`src/rtl/ser_pkg.sv`:
```
// rtl/ser_pkg.sv - shared types and constants for the serial loopback feeder
// Contents:
//   state_e        frame sequencer states
//   WIDTH_DEFAULT  frame width, equal to the downstream shift-register depth
//   SEL_W_DEFAULT  readback select width, log2(WIDTH_DEFAULT)
//   ERR_CNT_MAX    saturation value of the mismatch counter

package ser_pkg;

  localparam int WIDTH_DEFAULT = 8;
  localparam int SEL_W_DEFAULT = 3;
  localparam int ERR_CNT_MAX   = 255;

  typedef enum logic [1:0] {
    IDLE  = 2'd0,
    SHIFT = 2'd1,
    CHECK = 2'd2
  } state_e;

endpackage

```
`src/rtl/ser_bit_cnt.sv`:
```
// rtl/ser_bit_cnt.sv - bit-index counter shared by the shift and readback phases
// Ports:
//   clk, rst_n  clock, asynchronous active-low reset
//   load_i      restart the index at 0 (wins over step_i)
//   step_i      advance the index by one
//   cnt_o       current bit index
//   tc_o        index is at the last bit of the frame

module ser_bit_cnt
  import ser_pkg::*;
#(
  parameter int WIDTH = WIDTH_DEFAULT,
  parameter int SEL_W = SEL_W_DEFAULT
) (
  input  logic             clk,
  input  logic             rst_n,
  input  logic             load_i,
  input  logic             step_i,
  output logic [SEL_W-1:0] cnt_o,
  output logic             tc_o
);

  localparam logic [SEL_W-1:0] LAST_IDX = SEL_W'(WIDTH - 1);

  logic [SEL_W-1:0] cnt_q;
  logic [SEL_W-1:0] cnt_d;

  always_comb begin
    cnt_d = cnt_q;
    if (load_i) begin
      cnt_d = '0;
    end else if (step_i) begin
      cnt_d = cnt_q + 1'b1;
    end
  end

  always_ff @(posedge clk or negedge rst_n) begin
    if (!rst_n) begin
      cnt_q <= '0;
    end else begin
      cnt_q <= cnt_d;
    end
  end

  assign cnt_o = cnt_q;
  assign tc_o  = (cnt_q == LAST_IDX);

endmodule

```
`src/rtl/serial_loopback_feeder.sv`:
```
// rtl/serial_loopback_feeder.sv - serializes a frame into an external shifter and verifies it by readback
// Build option: SERIAL_LOOPBACK_LSB_FIRST_EN sends in_data[0] first and mirrors the readback index;
// latency is identical in both builds.
// Ports:
//   clk, rst_n                 clock, asynchronous active-low reset
//   in_valid, in_data, in_ready  frame handshake (accepted only in IDLE)
//   S, enable                  serial bit and shift enable to the downstream register
//   A, B, C                    readback select, {A,B,C} is the bit index with A as MSB
//   Z                          downstream bit selected by {A,B,C}
//   done                       one-cycle end-of-frame pulse
//   match                      last frame read back intact, held until the next done
//   err_cnt                    saturating count of mismatched frames

module serial_loopback_feeder
  import ser_pkg::*;
#(
  parameter int WIDTH = WIDTH_DEFAULT,
  parameter int SEL_W = SEL_W_DEFAULT
) (
  input  logic             clk,
  input  logic             rst_n,
  input  logic             in_valid,
  input  logic [WIDTH-1:0] in_data,
  output logic             in_ready,
  output logic             S,
  output logic             enable,
  output logic             A,
  output logic             B,
  output logic             C,
  input  logic             Z,
  output logic             done,
  output logic             match,
  output logic [7:0]       err_cnt
);

  localparam logic [SEL_W-1:0] LAST_IDX = SEL_W'(WIDTH - 1);

  // Bit sent on shift step j. After WIDTH shifts the downstream register
  // holds in_data at the matching positions (MSB-first build) or mirrored.
  function automatic logic tx_bit(input logic [WIDTH-1:0] d, input logic [SEL_W-1:0] j);
`ifdef SERIAL_LOOPBACK_LSB_FIRST_EN
    return d[j];
`else
    return d[LAST_IDX - j];
`endif
  endfunction

  // Latched bit that downstream position i must hold after the shift phase.
  function automatic logic chk_bit(input logic [WIDTH-1:0] d, input logic [SEL_W-1:0] i);
`ifdef SERIAL_LOOPBACK_LSB_FIRST_EN
    return d[LAST_IDX - i];
`else
    return d[i];
`endif
  endfunction

  state_e           state_q, state_d;
  logic [WIDTH-1:0] data_q,  data_d;
  logic             s_q,     s_d;
  logic             en_q,    en_d;
  logic [SEL_W-1:0] sel_q,   sel_d;
  logic             rdy_q,   rdy_d;
  logic             done_q,  done_d;
  logic             match_q, match_d;
  logic             ok_q,    ok_d;
  logic [7:0]       err_q,   err_d;

  logic             cnt_load;
  logic             cnt_step;
  logic [SEL_W-1:0] cnt;
  logic             cnt_tc;
  logic             cmp_ok;

  ser_bit_cnt #(
    .WIDTH (WIDTH),
    .SEL_W (SEL_W)
  ) u_bit_cnt (
    .clk    (clk),
    .rst_n  (rst_n),
    .load_i (cnt_load),
    .step_i (cnt_step),
    .cnt_o  (cnt),
    .tc_o   (cnt_tc)
  );

  // In CHECK the counter equals the select currently driven on {A,B,C},
  // so Z at this edge belongs to index cnt.
  assign cmp_ok = (Z == chk_bit(data_q, cnt));

  always_comb begin
    state_d  = state_q;
    data_d   = data_q;
    s_d      = 1'b0;
    en_d     = 1'b0;
    sel_d    = '0;
    rdy_d    = 1'b0;
    done_d   = 1'b0;
    match_d  = match_q;
    ok_d     = ok_q;
    err_d    = err_q;
    cnt_load = 1'b0;
    cnt_step = 1'b0;

    unique case (state_q)
      IDLE: begin
        rdy_d = 1'b1;
        if (in_valid && rdy_q) begin
          data_d   = in_data;
          cnt_load = 1'b1;
          s_d      = tx_bit(in_data, '0);
          en_d     = 1'b1;
          rdy_d    = 1'b0;
          state_d  = SHIFT;
        end
      end

      SHIFT: begin
        if (cnt_tc) begin
          // Last bit was captured downstream on this edge; freeze it and
          // start reading back from index 0.
          cnt_load = 1'b1;
          ok_d     = 1'b1;
          state_d  = CHECK;
        end else begin
          cnt_step = 1'b1;
          en_d     = 1'b1;
          s_d      = tx_bit(data_q, cnt + 1'b1);
        end
      end

      CHECK: begin
        if (cnt_tc) begin
          state_d = IDLE;
          rdy_d   = 1'b1;
          done_d  = 1'b1;
          match_d = ok_q && cmp_ok;
          if (!(ok_q && cmp_ok) && (err_q != 8'(ERR_CNT_MAX))) begin
            err_d = err_q + 8'd1;
          end
        end else begin
          cnt_step = 1'b1;
          sel_d    = cnt + 1'b1;
          ok_d     = ok_q && cmp_ok;
        end
      end

      default: begin
        state_d = IDLE;
        rdy_d   = 1'b1;
      end
    endcase
  end

  always_ff @(posedge clk or negedge rst_n) begin
    if (!rst_n) begin
      state_q <= IDLE;
      data_q  <= '0;
      s_q     <= 1'b0;
      en_q    <= 1'b0;
      sel_q   <= '0;
      rdy_q   <= 1'b1;
      done_q  <= 1'b0;
      match_q <= 1'b0;
      ok_q    <= 1'b0;
      err_q   <= '0;
    end else begin
      state_q <= state_d;
      data_q  <= data_d;
      s_q     <= s_d;
      en_q    <= en_d;
      sel_q   <= sel_d;
      rdy_q   <= rdy_d;
      done_q  <= done_d;
      match_q <= match_d;
      ok_q    <= ok_d;
      err_q   <= err_d;
    end
  end

  assign in_ready = rdy_q;
  assign S        = s_q;
  assign enable   = en_q;
  assign A        = sel_q[2];
  assign B        = sel_q[1];
  assign C        = sel_q[0];
  assign done     = done_q;
  assign match    = match_q;
  assign err_cnt  = err_q;

endmodule

```
`config.mk`:
```
export PLATFORM = ihp-sg13g2
export DESIGN_NAME = serial_loopback_feeder
export DESIGN_NICKNAME = d
export VERILOG_FILES = /design/src/rtl/ser_pkg.sv /design/src/rtl/ser_bit_cnt.sv /design/src/rtl/serial_loopback_feeder.sv
export SDC_FILE = /design/constraint.sdc
export NUM_CORES = 1
export LEC_CHECK = 0
export ABC_AREA = 1
export ABC_CLOCK_PERIOD_IN_PS = 2400
export BUFFER_PORTS_ARGS = -buffer_cell sg13g2_buf_2
export CORE_MARGIN = 25
export CORE_UTILIZATION = 59
export DETAILED_ROUTE_END_ITERATION = 7
export HOLD_SLACK_MARGIN = 0.08
export MAX_ROUTING_LAYER = Metal4
export PLACE_DENSITY = 0.95
export SYNTH_ARGS = -nofsm -noshare
export SYNTH_HDL_FRONTEND = slang
export SYNTH_SLANG_ARGS = --single-unit
```
`constraint.sdc`:
```
create_clock -name clk -period 2.4 [get_ports clk]
set_input_delay 0.12 -clock clk [delete_from_list [all_inputs] [get_ports clk]]
set_output_delay 0.12 -clock clk [all_outputs]
set_load 0.01 [all_outputs]
```
==> impl_metrics.tcl, run 1 <==
set metrics [dict create \
    status "finished, final reports clean" \
    startpoint "err_cnt[0]" \
    synth.avg_cell_area_sq_um 17.4 \
    r2r_cells 8 \
    clk_pin_slew_worst_paths_ns 0.05 \
    pin_count 28 \
    min_path_cells 2 \
    grt_setup_unrepaired "false" \
    worst_hold_path.endpoint "data_q[2]" \
    clock.fmax_ghz 0.628 \
    hold_start "in_data[2]" \
    path_class "flop to flop" \
    globalplace.congestion 0.593 \
    r2r-end "err_cnt[3]" \
    coreArea_sq_um 4190 \
    setup_viol 0 \
    wire_per_inst_um 25.0 \
    cts_buffer_depth 2 \
    row_count 17 \
    ant_nets 0 \
    cp-end-kind "flop" \
    cts_tree "done" \
    vdd_drop_max_mv 6.71 \
    maxCapViolCount 0 \
    via_count 1206 \
    relSlewSlack_pct 87.0 \
    cts_sinks 30 \
    post-route-period-util_pct 66.3 \
    num_tap_cells 0 \
    tns_ns 0 \
    yosysSeqAreaShare_pct 57.1 \
    initial_core_util_pct 61.3 \
    drv_fanout 0 \
    timing.rr.start "err_cnt[0]" \
    hold_violations 0 \
    drt_wl_total_mm 4.87 \
    yosys_register_bits 30 \
    rrSetupSlack_ns 0.81 \
    dp_hpwl_mm 3.74 \
    drt_iter0_markers 116 \
    final_cell_mix "36 x buf_2, 30 x dfrbpq_1, 30 x nand2_1, 15 x nand3_1, 13 x inv_1" \
    final_util_pct 72.0 \
    multiInputGateArea_sq_um 954 \
    die_area_sq_um 13500 \
    port_buffers 27 \
    yosys.area_share.simple_pct 23.8 \
    die_h_um 116 \
    gr-total-overflow 0 \
    cp.arrival_ns 1.70 \
    grt_max_degree 9 \
    grt_first_pass_wirelength_mm 7.60 \
    syn_area_sq_um 2570 \
    wl_metal3_mm 1.86 \
    cp-start-kind "flop" \
    p_leak_nw 92.9 \
    antenna_found_initial 0 \
    drive_gt1_share_pct 20.5 \
    yosysTopAreaCell "dfrbpq_1" \
    synth_xor_area_share_pct 2.82 \
    synth_compound_area_share_pct 5.50 \
    fill_cells 191 \
    finClkSkew_ns 0.00678 \
    ys_warn_count 1 \
    final_nets 207 \
    syn-num-nets 160 \
    yosys-top-cells-area "dfrbpq_1 57%, nand2_1 8.5%, nand3_1 5.3%" \
    critPathRequiredTime_ns 2.51 \
    synth_comb_area_leader "simple AND/OR/NAND/NOR gates" \
    wl_metal2_mm 2.78 \
    netlist_instances 148 \
    drc_errors 0 \
    cts_root_buffer "buf_2" \
    grt_pass1_vias 1154 \
    yosys-mux-area-fraction_pct 4.94 \
    grt_usage_pct 7.07 \
    yosysUniqueCellTypes 26 \
    synth.top_cell.area_share_pct 57.1 \
    period_minus_slack_ns 1.59 \
    drv_slew 0 \
    hold_class "primary input to flop" \
    vias_per_cell 6.18 \
    antenna_cells 0 \
    drt_pre_antenna_iters 5 \
    postCtsSetupRepairBufs 0 \
    wl_metal4_um 232 \
    die_w_um 116 \
    powerDensity_nw_per_um2 522 \
    cts_made_buffers 9 \
    final_common_cell "buf_2" \
    clk_latency_ns 0.23 \
    cts.htree.levels 3 \
    worst_pin_slew_ns 0.325 \
    path_max_fanout 8 \
    syn2layout_area_growth_pct 17.4 \
    seq_area_sq_um 1470 \
]
-- per-stage QoR --
step | setup slack (ns) | hold slack [ns] | instances | total power, W | area [sq um]
finish | 0.809 | 0.122 | 195 | 0.00158 | 3020
global route | 0.672 | 0.0920 | 195 | 0.00167 | 3020
CTS | 0.852 | 0.0817 | 189 | 0.00157 | 2920
detailed placement | 0.887 | 0.295 | 176 | 0.00139 | 2800
global placement | 1.08 | 0.290 | 176 | 0.00136 | 2800
floorplan | 1.26 | 0.217 | 148 | 0.00128 | 2570
-- critical path, stage by stage, from the launching register on --
cell	delay [ns]
dfrbpq_1	0.25
nand3_1	0.20
nor2b_2	0.12
nand3_1	0.17
inv_2	0.07
nand3_1	0.25
nand3_1	0.26
nand2_1	0.11
nand2_1	0.04
-- cell type report --
type | count | share of cell area, %
Multi-Input combinational cell | 99 | 31.6
Timing Repair Buffer | 42 | 14.1
Sequential cell | 30 | 48.6
Clock buffer | 9 | 2.70
Clock inverter | 2 | 0.360
Inverter | 13 | 2.58
-- layer usage --
metal   global-route usage, %  vias up  share of wire, %
Metal3                   6.58       57                38
Metal2                   14.8      540                57
Metal1                      -      609                 -
Metal5                      -        -                 0
Metal4                      0        0               4.8
-- registers in the layout (all words and copies together), names as in the netlist --
| signal | flops |
|---|---|
| done | 1 |
| enable | 1 |
| state_q | 2 |
| ok_q | 1 |
| match | 1 |
| S | 1 |
| in_ready | 1 |
| data_q | 8 |
| err_cnt | 8 |
| u_bit_cnt.cnt_o | 3 |
| sel_q | 3 |
-- cells by family after synthesis --
group                  Yosys count
AND/OR/NAND/NOR                 72
flip-flops                      30
buffers and inverters           19
AO/OA/AOI/OAI                   15
multiplexers                     7
XOR/XNOR                         5
-- power breakdown --
group	internal, W	switching, W
registers	0.000891	0.0000678
clock network	0.0000758	0.000108
logic	0.000184	0.000250
total	0.00115	0.000426
-- timing repair --
item / 4_1_cts / 5_1_grt
endpoints found under the hold margin: 3 / 7
hold buffers: 2 / 6
gates resized for setup: 0 / 0
-- worst max path at each step --
stage                            end  slack [ns]
final                     err_cnt[3]        0.81
after global routing      err_cnt[2]        0.67
after CTS                 err_cnt[3]        0.85
after detailed placement  err_cnt[6]        0.89
after global placement    err_cnt[6]        1.08
after floorplan           err_cnt[1]        1.26
-- Yosys cell counts (all sizes together) --
| cell type | count |
|---|---|
| nand2 | 30 |
| nor2 | 9 |
| nor3 | 2 |
| xor2 | 3 |
| mux2 | 7 |
| nand2b | 3 |
| nand4 | 9 |
| a22oi | 1 |
| nand3b | 1 |
| nand3 | 15 |
| o21ai | 6 |
| a21oi | 7 |
| nor2b | 2 |
| dfrbpq | 30 |
| or2 | 1 |
| a21o | 1 |
| xnor2 | 2 |
| inv | 13 |
| buf | 6 |
(Power assumes the default switching activity.)
==> run 2, diff against run 1 <==
--- a/config.mk
+++ b/config.mk
@@ -5,15 +5,15 @@
 export SDC_FILE = /design/constraint.sdc
 export NUM_CORES = 1
 export LEC_CHECK = 0
-export ABC_AREA = 1
-export ABC_CLOCK_PERIOD_IN_PS = 2400
+export ABC_AREA = 0
+export ABC_CLOCK_PERIOD_IN_PS = 1500
 export BUFFER_PORTS_ARGS = -buffer_cell sg13g2_buf_2
 export CORE_MARGIN = 25
-export CORE_UTILIZATION = 59
+export CORE_UTILIZATION = 55
 export DETAILED_ROUTE_END_ITERATION = 7
 export HOLD_SLACK_MARGIN = 0.08
 export MAX_ROUTING_LAYER = Metal4
-export PLACE_DENSITY = 0.95
+export PLACE_DENSITY = 0.9
 export SYNTH_ARGS = -nofsm -noshare
 export SYNTH_HDL_FRONTEND = slang
 export SYNTH_SLANG_ARGS = --single-unit
==> constraint.sdc (replaced) <==
create_clock -name clk -period 1.5 [get_ports clk]
set_input_delay 0.075 -clock clk [delete_from_list [all_inputs] [get_ports clk]]
set_output_delay 0.075 -clock clk [all_outputs]
set_load 0.01 [all_outputs]
==> run 2 against run 1 <==
Net effect:
- worst setup slack worse by 0.71 ns
- sequential share of layout area shrank 1.8 points
- final area grew 3.9%
- largest cell class unchanged
==> impl_metrics.tcl, run 2 <==
set metrics [dict create \
    status "finished, final reports clean" \
    cts_buffer_depth 2 \
    coreArea_sq_um 4380 \
    vdd_drop_max_mv 5.77 \
    grt_pass1_vias 1153 \
    syn2layout_area_growth_pct 20.1 \
    grt_max_degree 9 \
    grt_first_pass_wirelength_mm 7.14 \
    drc_errors 0 \
    drive_gt1_share_pct 23.2 \
    tns_ns 0 \
    powerDensity_nw_per_um2 824 \
    p_total_w 0.00259 \
    die_h_um 119 \
    pin_count 28 \
    grtUsagemetal2_pct 13.2 \
    cts_made_buffers 9 \
    row_count 17 \
    gr-total-overflow 0 \
    critPathRequiredTime_ns 1.60 \
    syn-num-nets 146 \
    grt_usage_pct 6.49 \
    ys_warn_count 1 \
    netlist_instances 134 \
    synthTopCellsByCount "30 x dfrbpq_1, 15 x nand2_1, 11 x mux2_1, 9 x inv_1, 8 x nand2b_1" \
    cts_root_buffer "buf_2" \
    globalplace.congestion 0.608 \
    port_buffers 27 \
    yosysSeqAreaShare_pct 56.2 \
    yosys-top-cells-area "dfrbpq_1 56%, mux2_1 7.6%, nand2_1 4.2%" \
    cp-end-kind "flop" \
    cp.arrival_ns 1.51 \
    drt_iter0_markers 72 \
    ys.flop_type "dfrbpq_1" \
    syn_area_sq_um 2610 \
    maxCapViolCount 0 \
    worst_pin_slew_ns 0.264 \
    via_count 1112 \
    yosys_register_bits 30 \
    post-route-period-util_pct 93.7 \
    hold_class "primary input to flop" \
    grt-busiest-layer "Metal2" \
    grt_use_metal4_pct 0 \
    drt_pre_antenna_iters 4 \
    postCtsSetupRepairBufs 0 \
    cts_sinks 30 \
    instances_no_fill 190 \
    dp_hpwl_mm 3.46 \
    metal3_usage_pct 6.30 \
    antenna_cells 0 \
    yosys.cell_count.top_type "dfrbpq_1" \
    hold_violations 0 \
    drv_fanout 0 \
    cp-start-kind "flop" \
    placed_cells 170 \
    final_nets 202 \
    drv_slew 0 \
    setup_viol 0 \
    grt_setup_unrepaired "false" \
    relSlewSlack_pct 89.5 \
    path_max_fanout 8 \
    hold_slack_ns 0.128 \
    cts.htree.levels 3 \
    fill_cells 195 \
    synth.top_cell.area_share_pct 56.2 \
    p_leak_nw 98.6 \
    yosysUniqueCellTypes 29 \
    finClkSkew_ns 0.0120 \
    period_minus_slack_ns 1.41 \
    initial_core_util_pct 59.7 \
    die_w_um 119 \
    clk_latency_ns 0.23 \
    yosysTopAreaCell "dfrbpq_1" \
    num_tap_cells 0 \
    final_cell_mix "39 x buf_2, 29 x dfrbpq_1, 15 x nand2_1" \
    wire_per_inst_um 23.0 \
    clk_pin_slew_worst_paths_ns 0.06 \
    vias_per_cell 5.85 \
    ant_nets 0 \
    die_area_sq_um 14100 \
    path_class "flop to flop" \
    cts_tree "done" \
    final_common_cell "buf_2" \
    synth.avg_cell_area_sq_um 19.5 \
    antenna_found_initial 0 \
    drt_wl_total_mm 4.37 \
    clock.fmax_ghz 0.712 \
]
## run 2: cell types whose count changed after synthesis, sizes merged, moves of 4 or more
cell / previous run / this run
a21oi: 7 / 2
inv: 13 / 9
mux2: 7 / 11
nand2: 30 / 15
nand2b: 3 / 8
nand3: 15 / 5
nand4: 9 / 4
nor3: 2 / 7
## run 2: final timing paths
check	from	depth (start not counted)	endpoint	slack (ns)
worst max register to register	u_bit_cnt.cnt_o[0]	8	err_cnt[6]	0.09
worst min register to register	err_cnt[5]	1	err_cnt[5]	0.30
worst min-delay path	in_valid	4	state_q[0]	0.13
max in group asynchronous	rst_n	4	err_cnt[7]	0.64
worst max-delay path	u_bit_cnt.cnt_o[0]	8	err_cnt[6]	0.09
min in group asynchronous	rst_n	2	data_q[0]	0.43
## run 2: cells by family (layout without fill, tap and decap cells)
group	after synthesis	in the layout	synth area share, %
AND/OR/NAND/NOR	57	57	20.1
AO/OA/AOI/OAI	13	13	5.34
multiplexers	12	12	9.09
XOR/XNOR	8	8	4.44
buffers and inverters	14	70	4.79
flip-flops	30	30	56.2
## run 2: layout make-up
type	count	area (sq um)	share of cell area [%]
flip-flops and latches	30	1470	46.9
multi-input cells	90	1030	32.7
repair buffers	50	499	15.9
clock buffers	9	81.6	2.60
inverters	9	49.0	1.56
clock inverters	2	10.9	0.347
## run 2: critical path, cell delays in order (launching register included)
cell and delay (ns):
dfrbpq_2 0.23, buf_2 0.12, nand2b_1 0.08, nand4_1 0.13
nand4_1 0.10, mux2_1 0.19, buf_2 0.13, nand3b_1 0.14
mux2_1 0.15
## run 2: stage by stage
step	utilization (%)	setup WS, ns	instance area [sq um]
finish	71.7	0.0948	3140
global route	71.7	0.00589	3140
CTS	71.4	0.0238	3130
detailed placement	65.9	0.0535	2890
global placement	65.9	0.155	2890
floorplan	-	0.324	2610
## run 2: routing by layer
layer   up-vias  wire length [um]
Metal1      591                 -
Metal2      503              2520
Metal3       18              1750
Metal4        0               102
Metal5        -                 0
## run 2: what timing repair did
| item | in CTS | in global routing |
|---|---|---|
| endpoints found under the hold margin | 13 | 0 |
| gates resized for setup | 0 | 3 |
| hold buffers | 9 | 0 |
| setup endpoints to repair | 0 | 7 |
## run 2: report_power, final
group / total, W / switching [W] / internal [W]
Clock: 0.000286 / 0.000165 / 0.000121
Sequential: 0.00152 / 0.000124 / 0.00140
Combinational: 0.000777 / 0.000364 / 0.000413
==> run 3, diff against run 2 <==
--- a/config.mk
+++ b/config.mk
@@ -6,14 +6,15 @@
 export NUM_CORES = 1
 export LEC_CHECK = 0
 export ABC_AREA = 0
-export ABC_CLOCK_PERIOD_IN_PS = 1500
+export ABC_CLOCK_PERIOD_IN_PS = 1800
 export BUFFER_PORTS_ARGS = -buffer_cell sg13g2_buf_2
 export CORE_MARGIN = 25
-export CORE_UTILIZATION = 55
+export CORE_UTILIZATION = 59
 export DETAILED_ROUTE_END_ITERATION = 7
+export GPL_TIMING_DRIVEN = 1
 export HOLD_SLACK_MARGIN = 0.08
 export MAX_ROUTING_LAYER = Metal4
-export PLACE_DENSITY = 0.9
+export PLACE_DENSITY = 0.95
 export SYNTH_ARGS = -nofsm -noshare
 export SYNTH_HDL_FRONTEND = slang
 export SYNTH_SLANG_ARGS = --single-unit
==> constraint.sdc (replaced) <==
create_clock -name clk -period 1.8 [get_ports clk]
set_input_delay 0.09 -clock clk [delete_from_list [all_inputs] [get_ports clk]]
set_output_delay 0.09 -clock clk [all_outputs]
set_load 0.01 [all_outputs]
==> run 3 against run 2 <==
Net effect:
- global-route usage increased by 0.52 points
- largest power group unchanged
- register-to-register slack improved by 0.20 ns
- combinational power decreased by 17%
- critical endpoint is now err_cnt[1]
- critical path depth did not move
- final area decreased by 1.2%
- wire length grew 7.3%
- non-clock buffer count fell by 3
- highest routed layer unchanged
==> impl_metrics.tcl, run 3 (synthesis gave the netlist of run 2 again) <==
set metrics [dict create \
    status "finished, final reports clean" \
    wl_metal2_mm 2.65 \
    final_nets 199 \
    path_class "flop to flop" \
    clk_pin_slew_worst_paths_ns 0.06 \
    hold_violations 0 \
    cts_root_buffer "buf_2" \
    tns_ns 0 \
    drt_pre_antenna_iters 4 \
    initial_core_util_pct 61.9 \
    setup_slack_ns 0.293 \
    port_buffers 27 \
    cts_tree "done" \
    setup_viol 0 \
    drc_errors 0 \
    vias_per_cell 6.11 \
    row_count 17 \
    grt_usage_pct 7.01 \
    die_h_um 117 \
    antenna_found_initial 0 \
    num_tap_cells 0 \
    cp-start-kind "flop" \
    p_total_w 0.00217 \
    antenna_cells 0 \
    vdd_drop_max_mv 6.95 \
    final_common_cell "buf_2" \
    clk_latency_ns 0.23 \
    drv_fanout 0 \
    p_leak_nw 87.2 \
    die_area_sq_um 13600 \
    placed_cells 167 \
    wire_per_inst_um 25.1 \
    die_w_um 117 \
    path_max_fanout 8 \
    cts_resized 0 \
    dp_hpwl_mm 3.48 \
    final_cell_mix "36 x buf_2, 30 x dfrbpq_1, 15 x nand2_1" \
    cp-end-kind "flop" \
    instances_no_fill 187 \
    gr-total-overflow 0 \
    ant_nets 0 \
    maxCapViolCount 0 \
    cts.htree.levels 3 \
    critPathRequiredTime_ns 1.90 \
    relSlewSlack_pct 89.8 \
    globalplace.congestion 0.590 \
    wl_metal4_um 251 \
    via_count 1142 \
    coreArea_sq_um 4230 \
    wl_metal3_mm 1.79 \
    pre_cts_ws_ns 0.351 \
    pin_count 28 \
    hold_slack_ns 0.149 \
    drive_gt1_share_pct 20.9 \
    grt_first_pass_wirelength_mm 7.55 \
    finClkSkew_ns 0.0137 \
    hold_class "primary input to flop" \
    grt_max_degree 9 \
    cts_buffer_depth 2 \
    grt_setup_unrepaired "false" \
    cp.arrival_ns 1.61 \
    worst_pin_slew_ns 0.256 \
    drt_iter0_markers 79 \
    syn2layout_area_growth_pct 18.7 \
    drv_slew 0 \
    clock.fmax_ghz 0.664 \
    fill_cells 194 \
    cts_made_buffers 9 \
    powerDensity_nw_per_um2 700 \
    period_minus_slack_ns 1.51 \
    cts_sinks 30 \
    grt_pass1_vias 1188 \
    post-route-period-util_pct 83.7 \
    drt_wl_total_mm 4.69 \
]
-- run 3: worst paths after layout --
kind,slack [ns],depth (start not counted),to,start
worst max-delay path,0.29,8,err_cnt[1],u_bit_cnt.cnt_o[0]
worst min-delay path,0.15,4,u_bit_cnt.cnt_o[1],in_valid
worst max register to register,0.29,8,err_cnt[1],u_bit_cnt.cnt_o[0]
worst min register to register,0.29,1,err_cnt[5],err_cnt[5]
max in group asynchronous,0.86,4,err_cnt[3],rst_n
min in group asynchronous,0.39,2,data_q[1],rst_n
-- run 3: what timing repair did --
action,CTS,global route
hold endpoints to repair,11,0
hold buffers,9,0
setup buffers,0,0
-- run 3: report_power, final --
part           internal [W]  total [W]  switching (W)
sequential          0.00116    0.00128       0.000116
clock              0.000101   0.000249       0.000148
combinational      0.000334   0.000642       0.000307
total               0.00160    0.00217       0.000571
-- run 3: layout make-up --
cell class                 instances  area, sq um  area share [%]
multi-input combinational         90         1020            32.9
clock buffer                       9         81.6            2.63
sequential                        30         1470            47.4
timing repair buffer              47          472            15.2
inverter                           9         49.0            1.58
clock inverter                     2         10.9           0.351
-- run 3: critical path: stages (launching register included) --
cell	delay (ns)
dfrbpq_1	0.25
buf_1	0.16
nand2b_1	0.10
nand4_1	0.12
nand4_1	0.10
mux2_1	0.20
buf_1	0.15
nor3_1	0.16
xor2_1	0.14
-- run 3: metal layers --
| metal | share of wire, % | up-vias | global-route usage [%] |
|---|---|---|---|
| Metal2 | 56 | 518 | 14.1 |
| Metal5 | 0 | - | - |
| Metal1 | - | 585 | - |
| Metal4 | 5.4 | 0 | 0.237 |
| Metal3 | 38 | 39 | 6.79 |
-- run 3: metrics by stage --
step | area, sq um | utilization [%]
2_1_floorplan | 2610 | -
3_3_place_gp | 2860 | 67.8
3_5_place_dp | 2860 | 67.8
4_1_cts | 3100 | 73.4
5_1_grt | 3100 | 73.4
6_report | 3100 | 73.4
